$ cat config.mk
export PLATFORM = asap7
export DESIGN_NAME = muldiv_unit
export DESIGN_NICKNAME = d
export VERILOG_FILES = /design/src/rtl/muldiv_unit.sv
export SDC_FILE = /design/constraint.sdc
export NUM_CORES = 1
export LEC_CHECK = 0
export BUFFER_PORTS_ARGS = -buffer_cell BUFx2_ASAP7_75t_R
export CORE_MARGIN = 0.5
export CORE_UTILIZATION = 35
export CORNER = TC
export CTS_BUF_LIST = BUFx2_ASAP7_75t_R
export CTS_CLUSTER_DIAMETER = 50
export DETAILED_ROUTE_END_ITERATION = 12
export PLACE_DENSITY = 0.61
export REMOVE_ABC_BUFFERS = 1
export SETUP_SLACK_MARGIN = 20.0
export SYNTH_ARGS = -nofsm -noshare
export SYNTH_HDL_FRONTEND = slang
export SYNTH_SLANG_ARGS = --single-unit
$ cat constraint.sdc
# times in ps, capacitances in fF
create_clock -name clk -period 572 [get_ports clk]
set_input_delay 28.6 -clock clk [delete_from_list [all_inputs] [get_ports clk]]
set_output_delay 28.6 -clock clk [all_outputs]
set_load 2 [all_outputs]
$ cat src/rtl/muldiv_unit.sv
// Iterative RV32M multiply/divide unit: 32-cycle shift-add / restoring divide on magnitudes.
// Fixed latency: done pulses in the 34th cycle after the accept edge; start while busy is ignored.
module muldiv_unit (
  input  logic        clk,
  input  logic        rst_n,
  input  logic        start,
  input  logic [2:0]  muldiv_op,
  input  logic [31:0] rs1,
  input  logic [31:0] rs2,
  input  logic        kill,
  output logic        busy,
  output logic        done,
  output logic [31:0] result
);

  typedef enum logic [1:0] {IDLE, CALC, FIN} state_t;

  state_t      state;
  logic [2:0]  op;
  logic [5:0]  cnt;
  logic [31:0] mag_a;
  logic [31:0] mag_b;
  logic        neg_a;
  logic        neg_b;
  logic [63:0] prod;
  logic [31:0] rem;
  logic [31:0] quo;

  // Operand signedness decoded from the incoming funct3
  logic        sign_a_in;
  logic        sign_b_in;
  logic        neg_a_in;
  logic        neg_b_in;
  logic [31:0] mag_a_in;
  logic [31:0] mag_b_in;

  always_comb begin
    sign_a_in = !(muldiv_op == 3'b011 || muldiv_op == 3'b101 || muldiv_op == 3'b111);
    sign_b_in = (muldiv_op == 3'b000 || muldiv_op == 3'b001 ||
                 muldiv_op == 3'b100 || muldiv_op == 3'b110);
    neg_a_in  = sign_a_in & rs1[31];
    neg_b_in  = sign_b_in & rs2[31];
    mag_a_in  = neg_a_in ? (~rs1 + 32'd1) : rs1;
    mag_b_in  = neg_b_in ? (~rs2 + 32'd1) : rs2;
  end

  // One iteration of each datapath; both advance every CALC cycle, op picks the result
  logic [32:0] mul_sum;
  logic [32:0] div_tmp;
  logic [32:0] div_sub;
  logic        div_ge;

  always_comb begin
    mul_sum = {1'b0, prod[63:32]} + (prod[0] ? {1'b0, mag_a} : 33'd0);
    div_tmp = {rem, quo[31]};
    div_sub = div_tmp - {1'b0, mag_b};
    div_ge  = (div_tmp >= {1'b0, mag_b});
  end

  logic [63:0] prod_fix;
  logic [31:0] quo_fix;
  logic [31:0] rem_fix;
  logic [31:0] res_sel;

  always_comb begin
    prod_fix = (neg_a ^ neg_b) ? (~prod + 64'd1) : prod;
    quo_fix  = (neg_a ^ neg_b) ? (~quo + 32'd1) : quo;
    rem_fix  = neg_a ? (~rem + 32'd1) : rem;
    res_sel  = 32'd0;
    case (op)
      3'b000:                 res_sel = prod_fix[31:0];
      3'b001, 3'b010, 3'b011: res_sel = prod_fix[63:32];
      // A zero divisor yields all-ones quotient regardless of dividend sign
      3'b100, 3'b101:         res_sel = (mag_b == 32'd0) ? 32'hFFFF_FFFF : quo_fix;
      default:                res_sel = rem_fix;
    endcase
  end

  always_ff @(posedge clk or negedge rst_n) begin
    if (!rst_n) begin
      state  <= IDLE;
      op     <= 3'd0;
      cnt    <= 6'd0;
      mag_a  <= 32'd0;
      mag_b  <= 32'd0;
      neg_a  <= 1'b0;
      neg_b  <= 1'b0;
      prod   <= 64'd0;
      rem    <= 32'd0;
      quo    <= 32'd0;
      busy   <= 1'b0;
      done   <= 1'b0;
      result <= 32'd0;
    end else begin
      done <= 1'b0;
      if (kill) begin
        state <= IDLE;
        busy  <= 1'b0;
      end else begin
        case (state)
          IDLE: begin
            if (start) begin
              op    <= muldiv_op;
              mag_a <= mag_a_in;
              mag_b <= mag_b_in;
              neg_a <= neg_a_in;
              neg_b <= neg_b_in;
              cnt   <= 6'd0;
              prod  <= {32'd0, mag_b_in};
              rem   <= 32'd0;
              quo   <= mag_a_in;
              busy  <= 1'b1;
              state <= CALC;
            end
          end
          CALC: begin
            prod <= {mul_sum, prod[31:1]};
            if (div_ge) begin
              rem <= div_sub[31:0];
              quo <= {quo[30:0], 1'b1};
            end else begin
              rem <= div_tmp[31:0];
              quo <= {quo[30:0], 1'b0};
            end
            cnt <= cnt + 6'd1;
            if (cnt == 6'd31) state <= FIN;
          end
          FIN: begin
            result <= res_sel;
            done   <= 1'b1;
            busy   <= 1'b0;
            state  <= IDLE;
          end
          default: begin
            state <= IDLE;
            busy  <= 1'b0;
          end
        endcase
      end
    end
  end

endmodule

* Yosys cells after proc, flatten, opt, wreduce, memory -nomap -nowiden
Index checks and enable logic that the tools add are counted.
Cells by class: $add $sub $neg 8, magnitude comparators 1, equal/unequal tests 18, mux-type cells 27, bitwise gates (word level) 9, reduce and logical (&&, ||, !) cells 18
Operator list (number):
- 2-to-1 mux 32 bit | 9
- adder 32 x 1 -> 32 bit, second input constant | 4
- 2-to-1 mux 64 bit | 2
- NOT 32 bit | 4
- one-hot mux 32 bit (2 select lines) | 2
- one-hot mux 64 bit (2 select lines) | 1
- one-hot mux 32 bit (3 select lines) | 1
- adder 64 x 1 -> 64 bit, second input constant | 1
- NOT 64 bit | 1
- adder 32 x 32 -> 33 bit | 1
- greater-or-equal comparator 33 x 32 -> 1 bit | 1
- logical NOT 32 bit | 1
- subtractor 32 bit | 1
- == test 3 bit, second input constant | 6
- one-hot mux 6 bit (2 select lines) | 1
- == test 3 x 2 -> 1 bit, second input constant | 3
- adder 6 x 1 -> 6 bit, second input constant | 1
- == test 3 x 1 -> 1 bit, second input constant | 2
- == test 6 x 5 -> 1 bit, second input constant | 1
- logical NOT 3 bit | 2
- 2-to-1 mux 2 bit | 3
- 2-to-1 mux 6 bit | 1
- inequality test 3 bit, second input constant | 2
- AND reduction 2 bit | 3
- other kinds (16) | 27
Word-level totals: register bits after elaboration 239, input bits 71, output and inout bits 34, logic and storage cells 94

* Logic depth before layout (Yosys ltp)
Gate-level depths: netlist of the first run.
depth in word-level cells 8, depth in mapped cells 15, gate-level depth less buffers 11

* Worst setup path after synthesis of the first run
No wires, ideal clock.
path type register to register, start register prod[0], end register prod[59], library setup time 21.9 ps, data arrival time 537.5 ps, required time 550.1 ps, slack 12.7 ps, cell stages (with the launch flop) 16, path buffers 4, clock period less this slack 559.3 ps, path through DFFASRHQNx1 > BUFx2 > BUFx2 > BUFx2 > BUFx2 > NOR2x1 > FAx1 > OR2x2 > MAJx2 > OAI22x1 > AO21x1 > AO21x1 > AO21x1 > AO21x1 > XOR2x2 > AO32x1
Between the ends: cells in the longest elaborated chain, start to end 3
RTL lines:
- from (decl) | line 25 | logic [63:0] prod;
- from (signal assigned) | line 109 | prod <= {32'd0, mag_b_in};
- from (signal assigned) | line 117 | prod <= {mul_sum, prod[31:1]};
- 2-to-1 mux 32 bit | line 54 | mul_sum = {1'b0, prod[63:32]} + (prod[0] ? {1'b0, mag_a} : 33'd0);
- adder 32 x 32 -> 33 bit | line 54
- one-hot mux 64 bit (2 select lines) | line 100 | case (state)
No other way between the ends. A chain may end at the register's enable or synchronous reset.

* Final worst setup path of the first run
start register rem[4], end register rem[8]
Between the ends: cells in the longest elaborated chain, start to end 3, elaborated cells between the ends (all ways) 4, classes of those cells add/sub (1); order compare (1); mux (2)
RTL lines:
- from (decl) | line 26 | logic [31:0] rem;
- from (signal assigned) | line 119 | rem <= div_sub[31:0];
- from (signal assigned) | line 122 | rem <= div_tmp[31:0];
- subtractor 32 bit or greater-or-equal comparator 33 x 32 -> 1 bit (tied branches) | line 56, 57
- 2-to-1 mux 32 bit (*) | line 118 | if (div_ge) begin
- one-hot mux 32 bit (2 select lines) (*) | line 100
Every way passes the cells marked *; elsewhere a longest branch is shown, timed or not.

==> results of run 1 <==
==> state kept, by name, indices dropped and copies added, names as in the netlist, 2 cells and up <==
signal / flops
op: 3
mag_a: 32
quo: 32
prod: 64
result: 32
mag_b: 32
cnt: 6
state: 2
rem: 32
==> routing by layer <==
metal	global-route usage (%)	vias up	share of wire (%)
M7	0	-	0
M6	0	0	0
M5	1.89	0	2.2
M4	2.38	166	11
M3	21.4	1833	48
M2	26.8	14700	39
M1	-	9289	-
==> where the power goes <==
group / leakage (nW) / internal [mW] / switching (mW)
combinational: 215 / 1.22 / 1.09
sequential: 40.9 / 0.635 / 0.308
clock: 4.95 / 0.118 / 0.195
==> stage by stage <==
step / hold slack [ps] / cells
6_report: 11.6 / 3202
5_1_grt: 0.0960 / 3202
4_1_cts: 0.735 / 3185
3_5_place_dp: 38.2 / 2875
3_3_place_gp: 36.7 / 2875
2_1_floorplan: 7.44 / 2462
==> cell type report <==
| cell class | instances | area share (%) |
|---|---|---|
| Clock buffer | 67 | 1.38 |
| Clock inverter | 7 | 0.119 |
| Inverter | 173 | 2.14 |
| Multi-Input combinational cell | 1811 | 57.2 |
| Sequential cell | 239 | 25.6 |
| Tap cell | 276 | 2.27 |
| Tie cell | 239 | 2.95 |
| Timing Repair Buffer | 390 | 8.36 |
==> kinds of logic after synthesis <==
logic type | after synthesis | synth area share [%]
other cells | 1 | 0.0140
xor+xnor | 273 | 14.0
flops | 239 | 28.9
simple gates | 731 | 21.3
compound gates | 778 | 28.1
fa+ha+maj | 29 | 1.26
buf+inv | 346 | 6.47
==> critical path, cell delays in order, from the launching register on <==
cell and delay (ps):
DFFASRHQNx1 93, XNOR2x2 43, AND4x1 34, OA31x2 36
OA21x2 26, OA211x2 38, AND3x1 67, NOR2x2 22
BUFx3 43, OR3x1 45, AO32x1 30
==> Yosys cell counts <==
master / number
AND2x2: 175
AND3x1: 123
AND4x1: 62
AND5x1: 24
AO211x2: 4
AO21x1: 274
AO221x1: 39
AO222x2: 2
AO22x1: 13
AO31x2: 6
AO32x1: 58
AO33x2: 2
AOI211x1: 22
AOI21x1: 63
AOI221x1: 6
AOI22x1: 3
BUFx2: 166
BUFx3: 7
DFFASRHQNx1: 239
FAx1: 2
INVx1: 173
MAJx2: 27
NAND2x1: 104
NAND3x1: 8
NOR2x1: 73
NOR2x2: 1
NOR3x1: 1
OA211x2: 60
OA21x2: 108
OA222x2: 1
OA22x2: 13
OA31x2: 9
OAI21x1: 65
OAI22x1: 30
OR2x2: 49
OR3x1: 84
OR4x1: 21
OR5x1: 6
TIEHIx1: 1
XNOR2x1: 2
XNOR2x2: 219
XOR2x2: 52
==> final timing paths <==
| path | from | end | depth (start not counted) |
|---|---|---|---|
| setup / recovery | rem[4] | rem[8] | 10 |
| hold / removal | rs2[20] | mag_b[20] | 6 |
| setup reg to reg | rem[4] | rem[8] | 10 |
| hold reg to reg | cnt[3] | cnt[3] | 1 |
| max in group asynchronous | rst_n | quo[3] | 6 |
| min in group asynchronous | rst_n | mag_a[1] | 6 |
==> run_results.csv, run 1 <==
group,metric,value,unit
timing,fin_worst_skew,12.2,ps
route,wire_per_inst,2.74,µm
placed_design,placedInstanceArea,330,µm²
synthesis,ys_seq_area_share,28.9,%
final_layout,postLayoutCoreUtil,39.9,%
die,num_rows,110,
global_routing,overflow,0,
die,die_h,30.9,µm
clocking,hold_buffers,236,
route,ant_nets,0,
timing,slew_headroom,19.6,%
worst_setup_path,crit_fanout,32,
placed_design,place_ws,77.9,ps
timing,final_hold_viol_count,0,
synthesis,ys_types,42,
worst_setup_path,critPathKind,"flip-flop to flip-flop",
placed_design,port_buffers,104,
final_layout,fin_area,354,µm²
global_routing,grt_max_degree,106,
timing,rsz0062_at_grt,"no",
synthesis,postSynthCellCount,2397,
timing,min_period,514,ps
route,post_drt_via_cell_ratio,8.11,
final_layout,final_common_cell,"BUFx2",
clocking,clk_path_buf_depth,3,
die,start_util,35.3,%
die,core_area,887,µm²
synthesis,ys_warn_count,1,
power,power,3.56,mW
synthesis,synth_seq_cells,239,
route,routed_wl,8.78,mm
clocking,clkTransAtPathRegs,26,ps
outcome,status,"finished, final reports clean",
synthesis,yosysTopAreaCellShare,28.9,%
clocking,cts_setup_buffers,0,
timing,finalSetupViolations,0,
route,wl_m2,3.45,mm
route,drtIter0Drc,676,
clocking,htreeDepth,2,
synthesis,ys_top_cells_by_area,"DFFASRHQNx1 29%, XNOR2x2 11%, AO21x1 7.6%, AND2x2 4.9%, BUFx2 3.9%",
power,power_density,10100,nW/µm²
worst_setup_path,critPathLaunchType,"flip-flop",
die,die_width,30.9,µm
clocking,worstSkewPairLatency,113,ps
placed_design,post-dp-hpwl,6.41,mm
clocking,cts_tree,"done",
die,ios,105,
timing,setup_slack,57.9,ps
hold_path,hp-class,"primary input to flip-flop",
synthesis,yosysTopAreaCell,"DFFASRHQNx1",
route,dr.pass1.iters,4,
route,dr_wl_m4,928,µm
timing,worst_pin_slew,257,ps
worst_setup_path,worstPathRequired,673,ps
route,vias,26000,
global_routing,groute.usage.overall,10.8,%
final_layout,fin_nets,2975,
clocking,clockRootBuffer,"BUFx2",
worst_setup_path,arrival,615,ps
synthesis,synth_area_per_cell,0.131,µm²
timing,fmax,1950,MHz
timing,fin_crit_sh,89.9,%
final_layout,seqCellArea,90.6,µm²
final_layout,drive_above_1_share,40.7,%
final_layout,multi_input_comb_area,202,µm²
die,die_area,956,µm²
synthesis,syn-cell-area,313,µm²
clocking,cts_buffers,48,
global_routing,grt_pass1_vias,22700,
final_layout,areaGrowthSynthToFinish,13.0,%
worst_setup_path,cp-end-kind,"flip-flop",
final_layout,num_antenna_cells,0,
worst_setup_path,r2r_slack,58,ps
final_layout,final_cell_mix,"422 x BUFx2, 274 x AO21x1, 239 x DFFASRHQNx1, 239 x TIEHIx1, 219 x XNOR2x2",
placed_design,globalplace.congestion,0.601,
timing,drv_slew,0,
final_layout,fillCellCount,4417,
route,drc,0,
route,m3_length,4.21,mm
timing,setup_tns,0,ps
clocking,cts_sinks,239,
power,peakVddDrop,2590,µV
flow_run,drv_cap,0,
power,p_leak,261,nW
global_routing,grt_pass1_wl,13.0,mm
No activity file was read; power rests on OpenSTA's default activity.
==> run 2: changes to the inputs <==
--- a/config.mk
+++ b/config.mk
@@ -7,12 +7,12 @@
 export LEC_CHECK = 0
 export BUFFER_PORTS_ARGS = -buffer_cell BUFx2_ASAP7_75t_R
 export CORE_MARGIN = 0.5
-export CORE_UTILIZATION = 35
+export CORE_UTILIZATION = 58
 export CORNER = TC
 export CTS_BUF_LIST = BUFx2_ASAP7_75t_R
 export CTS_CLUSTER_DIAMETER = 50
 export DETAILED_ROUTE_END_ITERATION = 12
-export PLACE_DENSITY = 0.61
+export PLACE_DENSITY = 0.88
 export REMOVE_ABC_BUFFERS = 1
 export SETUP_SLACK_MARGIN = 20.0
 export SYNTH_ARGS = -nofsm -noshare
==> run 2 against run 1 <==
  * Wire length fell by 7.9%
  * Die area decreased by 39%
  * Clock-buffer cell count is 6 lower
  * Clock skew shrank 0.15 ps
  * Combinational power about the same
  * Fmax is 3.3% lower
  * Worst setup slack lost 18 ps
  * Power shrank 0.52%
  * Via count grew 1.0%
==> run_results.csv, run 2 (synthesis results as in run 1) <==
group,metric,value,unit
outcome,status,"finished, final reports clean",
timing,final_hold_viol_count,0,
route,m3_length,4.14,mm
worst_setup_path,cp-startpoint,"rem[11]",
final_layout,top_register,"prod",
global_routing,grt_pass1_vias,23100,
route,routed_wl,8.09,mm
clocking,clk_path_buf_depth,3,
route,wire_per_inst,2.62,µm
final_layout,final_common_cell,"BUFx2",
power,peakVddDrop,3600,µV
route,dr.pass1.iters,5,
timing,min_period,532,ps
clocking,worstSkewPairLatency,112,ps
worst_setup_path,crit_slowest_cell,"DFFASRHQNx1",
worst_setup_path,cp.depth,10,
worst_setup_path,critPathTopFamily,"compound AO/OA/AOI/OAI gates",
timing,drv_slew,0,
timing,finalSetupViolations,0,
clocking,htreeDepth,2,
final_layout,num_antenna_cells,0,
power,power_density,10100,nW/µm²
route,drc,0,
final_layout,drive_above_1_share,40.4,%
clocking,cts_buffers,44,
die,die_width,24.2,µm
timing,fin_crit_sh,93.0,%
placed_design,port_buffers,104,
worst_setup_path,crit_fanout,21,
route,vias,26200,
timing,fin_worst_skew,12.1,ps
placed_design,placedInstanceArea,327,µm²
global_routing,groute.usage.overall,16.2,%
worst_setup_path,critPathKind,"flip-flop to flip-flop",
final_layout,areaGrowthSynthToFinish,11.8,%
route,drtIter0Drc,803,
placed_design,post-dp-hpwl,5.77,mm
power,p_leak,261,nW
clocking,clkTransAtPathRegs,28,ps
global_routing,grt_pass1_wl,12.2,mm
clocking,cts_sinks,239,
die,die_area,588,µm²
route,wl_m2,2.40,mm
worst_setup_path,r2r_slack,40,ps
global_routing,grt_max_degree,160,
die,die_h,24.2,µm
die,ios,105,
route,post_drt_via_cell_ratio,8.51,
route,ant_nets,0,
worst_setup_path,reg2reg_depth,10,
final_layout,final_cells,3081,
die,core_area,532,µm²
power,power,3.54,mW
worst_setup_path,r2r_start,"rem[11]",
route,dr_wl_m4,1.35,mm
die,num_rows,85,
worst_setup_path,critPathMaxStageDelay,88,ps
final_layout,fin_area,350,µm²
die,start_util,58.9,%
clocking,cts_tree,"done",
worst_setup_path,critPathCapture,"rem[6]",
timing,worst_pin_slew,273,ps
placed_design,globalplace.congestion,0.653,
hold_path,hp-class,"primary input to flip-flop",
clocking,clockRootBuffer,"BUFx2",
worst_setup_path,cp-end-kind,"flip-flop",
final_layout,fin_nets,2956,
flow_run,drv_cap,0,
timing,fmax,1880,MHz
placed_design,dp.cells,2766,
worst_setup_path,worstPathRequired,674,ps
worst_setup_path,path_cells,"XNOR2x2 -> AND2x2 -> AO32x1 -> AO221x1 -> AO221x1 -> AO22x1 -> NOR2x2 -> BUFx6f -> OR3x1 -> AO32x1",
clocking,post_cts_resized,0,
worst_setup_path,critPathLaunchType,"flip-flop",
worst_setup_path,rr_endpoint,"rem[6]",
timing,rsz0062_at_grt,"no",
final_layout,largest_reg_flops,64,
worst_setup_path,arrival,634,ps
final_layout,final_cell_mix,"404 x BUFx2, 274 x AO21x1, 239 x DFFASRHQNx1, 239 x TIEHIx1, 219 x XNOR2x2",
timing,setup_tns,0,ps
worst_setup_path,critPathBufInv,1,
timing,slew_headroom,14.5,%
global_routing,overflow,0,
run 2: changes by cell type in the layout (fill, tap and decap cells not counted), sizes merged:
cell | previous run | this run
INV | 180 | 186
BUF | 457 | 436
run 2: worst reg2reg max path: stages, from the launching register on:
cell and delay (ps):
DFFASRHQNx1 88, XNOR2x2 43, AND2x2 25, AO32x1 39
AO221x1 38, AO221x1 34, AO22x1 65, NOR2x2 72
BUFx6f 54, OR3x1 37, AO32x1 32
run 2: worst min-delay path by stage:
| stage | startpoint | cells after the start | endpoint |
|---|---|---|---|
| after global placement | rst_n | 1 | mag_b[7] |
| after CTS | rs2[14] | 6 | mag_b[14] |
| after floorplan | rst_n | 0 | busy |
| final | rs2[30] | 6 | mag_b[31] |
| after global routing | rs1[31] | 6 | mag_a[31] |
| after detailed placement | rst_n | 1 | mag_b[7] |
run 2: report_power, final:
| group | switching (mW) | total (mW) | internal (mW) | leakage (nW) |
|---|---|---|---|---|
| Sequential | 0.311 | 0.945 | 0.635 | 40.9 |
| Clock | 0.195 | 0.306 | 0.111 | 4.88 |
| Combinational | 1.08 | 2.29 | 1.21 | 215 |
run 2: layout make-up:
type / instances / area [µm²]
clock buffers: 61 / 4.45
clock inverters: 13 / 0.787
fillers: 2490 / 181
inverters: 173 / 7.57
multi-input cells: 1811 / 202
flip-flops and latches: 239 / 90.6
well taps: 170 / 4.96
tie cells: 239 / 10.5
repair buffers: 375 / 29.0
run 2: timing repair:
item / in CTS / in global routing
hold endpoints to repair: 246 / 39
setup buffers: 0 / 0
hold buffers: 225 / 15
run 2: metrics by stage:
step	utilization (%)	setup WS, ps	hold slack [ps]
floorplan	-	-180	7.44
global placement	61.5	73.5	34.9
detailed placement	61.5	58.7	32.8
CTS	65.6	56.6	0.254
global route	65.9	32.6	0.465
finish	65.9	40.2	6.04
run 2: layer usage:
layer	global-route usage, %	vias up	share of wire, %
M2	37.3	14100	30
M4	4.27	216	17
M3	34.4	2639	51
M1	-	9253	-
M5	2.71	4	2.4
M6	0	0	0.11
M7	0	-	0
==> run 3: changes to the inputs <==
--- a/config.mk
+++ b/config.mk
@@ -6,6 +6,7 @@
 export NUM_CORES = 1
 export LEC_CHECK = 0
 export BUFFER_PORTS_ARGS = -buffer_cell BUFx2_ASAP7_75t_R
+export CORE_ASPECT_RATIO = 0.5
 export CORE_MARGIN = 0.5
 export CORE_UTILIZATION = 58
 export CORNER = TC
==> run 3 against run 2 <==
  * Via count hardly changed
  * Critical endpoint is now prod[59]
  * Clock skew down 0.70 ps
  * Flip-flop and latch count did not move
  * Clock power shrank 6%
  * Cell count is 1.9% lower
==> run_results.csv, run 3 (synthesis results as in run 1) <==
group,metric,value,unit
clocking,htreeDepth,2,
clocking,clkTransAtPathRegs,29,ps
final_layout,drive_above_1_share,39.6,%
route,routed_wl,8.12,mm
worst_setup_path,critPathLaunchType,"flip-flop",
route,drtIter0Drc,852,
hold_path,hp-class,"primary input to flip-flop",
placed_design,post-dp-hpwl,5.84,mm
timing,finalSetupViolations,0,
final_layout,final_cell_mix,"367 x BUFx2, 274 x AO21x1, 239 x DFFASRHQNx1, 239 x TIEHIx1, 219 x XNOR2x2",
final_layout,fin_area,346,µm²
worst_setup_path,r2r_start,"prod[0]",
global_routing,grt_max_degree,106,
final_layout,fin_nets,2923,
die,die_h,17.4,µm
route,wire_per_inst,2.69,µm
power,peakVddDrop,3930,µV
worst_setup_path,arrival,600,ps
die,start_util,58.9,%
worst_setup_path,crit_fanout,13,
worst_setup_path,rr_endpoint,"prod[59]",
timing,fmax,1920,MHz
flow_run,drv_cap,0,
clocking,cts_buffers,41,
placed_design,port_buffers,104,
route,ant_nets,0,
hold_path,hold_path.startpoint,"rs1[22]",
clocking,cts_sinks,239,
power,p_leak,258,nW
timing,rsz0062_at_grt,"no",
die,die_width,33.9,µm
final_layout,num_antenna_cells,0,
clocking,cts_setup_buffers,0,
outcome,status,"finished, final reports clean",
placed_design,placedInstanceArea,327,µm²
clocking,clockRootBuffer,"BUFx2",
final_layout,largest_reg_flops,64,
timing,drv_slew,0,
die,core_area,532,µm²
timing,final_hold_viol_count,0,
clocking,hold_buffers,186,
final_layout,final_common_cell,"BUFx2",
power,power_density,10100,nW/µm²
final_layout,multi_input_comb_area,202,µm²
hold_path,min_path_cells,6,
timing,fin_crit_sh,91.1,%
final_layout,fillCellCount,2435,
timing,worst_pin_slew,281,ps
die,num_rows,60,
final_layout,top_register,"prod",
global_routing,overflow,0,
route,post_drt_via_cell_ratio,8.67,
worst_setup_path,critPathKind,"flip-flop to flip-flop",
die,die_area,591,µm²
placed_design,globalplace.congestion,0.625,
worst_setup_path,worstPathRequired,651,ps
route,vias,26200,
die,ios,105,
global_routing,groute.usage.overall,16.0,%
worst_setup_path,r2r_slack,51,ps
global_routing,grt_pass1_vias,22400,
route,dr.pass1.iters,4,
clocking,worstSkewPairLatency,104,ps
placed_design,place_ws,62.5,ps
timing,setup_slack,51.2,ps
clocking,cts_tree,"done",
global_routing,grt_pass1_wl,12.1,mm
hold_path,hold_path_end,"mag_a[22]",
worst_setup_path,cp-end-kind,"flip-flop",
timing,min_period,521,ps
route,drc,0,
final_layout,seqCellArea,90.6,µm²
timing,fin_worst_skew,11.4,ps
timing,slew_headroom,12.3,%
worst_setup_path,reg2reg_depth,11,
clocking,clk_path_buf_depth,3,
final_layout,areaGrowthSynthToFinish,10.5,%
==> run 3: changes by cell type in the layout (fill, tap and decap cells not counted) <==
cell    previous run  this run
BUFx24             1         0
INVx3              2         0
BUFx6f             8        10
BUFx8              0         1
BUFx10             3         1
BUFx2            404       367
INVx2             11         7
BUFx3             20        22
==> run 3: how the worst max path moves through the flow <==
stage	from	endpoint	slack, ps	depth (start not counted)
floorplan	prod[0]	prod[59]	-180	11
global placement	prod[0]	prod[59]	73	11
detailed placement	prod[0]	prod[59]	63	11
CTS	prod[0]	prod[59]	54	11
global route	prod[0]	prod[59]	30	11
finish	prod[0]	prod[59]	51	11
==> run 3: critical path, cell delays in order, from the launching register on <==
cell and delay [ps]:
DFFASRHQNx1 113, NOR3x1 51, FAx1 55, OR2x2 35, MAJx2 24, OAI22x1 16, AO21x1 38, AO21x1 35
AO21x1 36, AO21x1 33, XOR2x2 36, AO32x1 23
==> run 3: through the flow <==
step	TNS (ps)	cells	util (%)	power, mW	hold WS, ps
2_1_floorplan	-16065	2462	-	2.84	7.44
6_report	0	3021	65.1	3.52	5.46
3_5_place_dp	0	2749	61.4	3.14	48.7
5_1_grt	0	3021	65.1	3.60	0.0932
3_3_place_gp	0	2749	61.4	3.11	48.8
4_1_cts	0	2998	64.8	3.45	0.114
==> run 3: cell type report <==
class / instances / share of cell area (%)
multi-input combinational: 1811 / 58.4
sequential: 239 / 26.2
clock buffer: 56 / 1.18
timing repair buffer: 345 / 7.63
clock inverter: 7 / 0.118
tap: 151 / 1.27
tie: 239 / 3.02
inverter: 173 / 2.18
==> run 3: routing by layer <==
layer | track usage (%) | share of wire, % | vias up | wire (µm)
M2 | 40.1 | 30 | 13900 | 2470
M5 | 2.23 | 2.2 | 4 | 175
M7 | 0 | 0 | - | 0
M3 | 30.6 | 46 | 2874 | 3770
M1 | - | - | 9182 | -
M4 | 5.80 | 21 | 272 | 1700
M6 | 0 | 0.062 | 0 | 5
==> run 3: power breakdown <==
group / switching [mW] / internal, mW / total [mW] / leakage [nW]
clock: 0.190 / 0.0994 / 0.289 / 4.18
sequential: 0.311 / 0.635 / 0.945 / 40.9
combinational: 1.08 / 1.21 / 2.28 / 213
total: 1.58 / 1.94 / 3.52 / 258
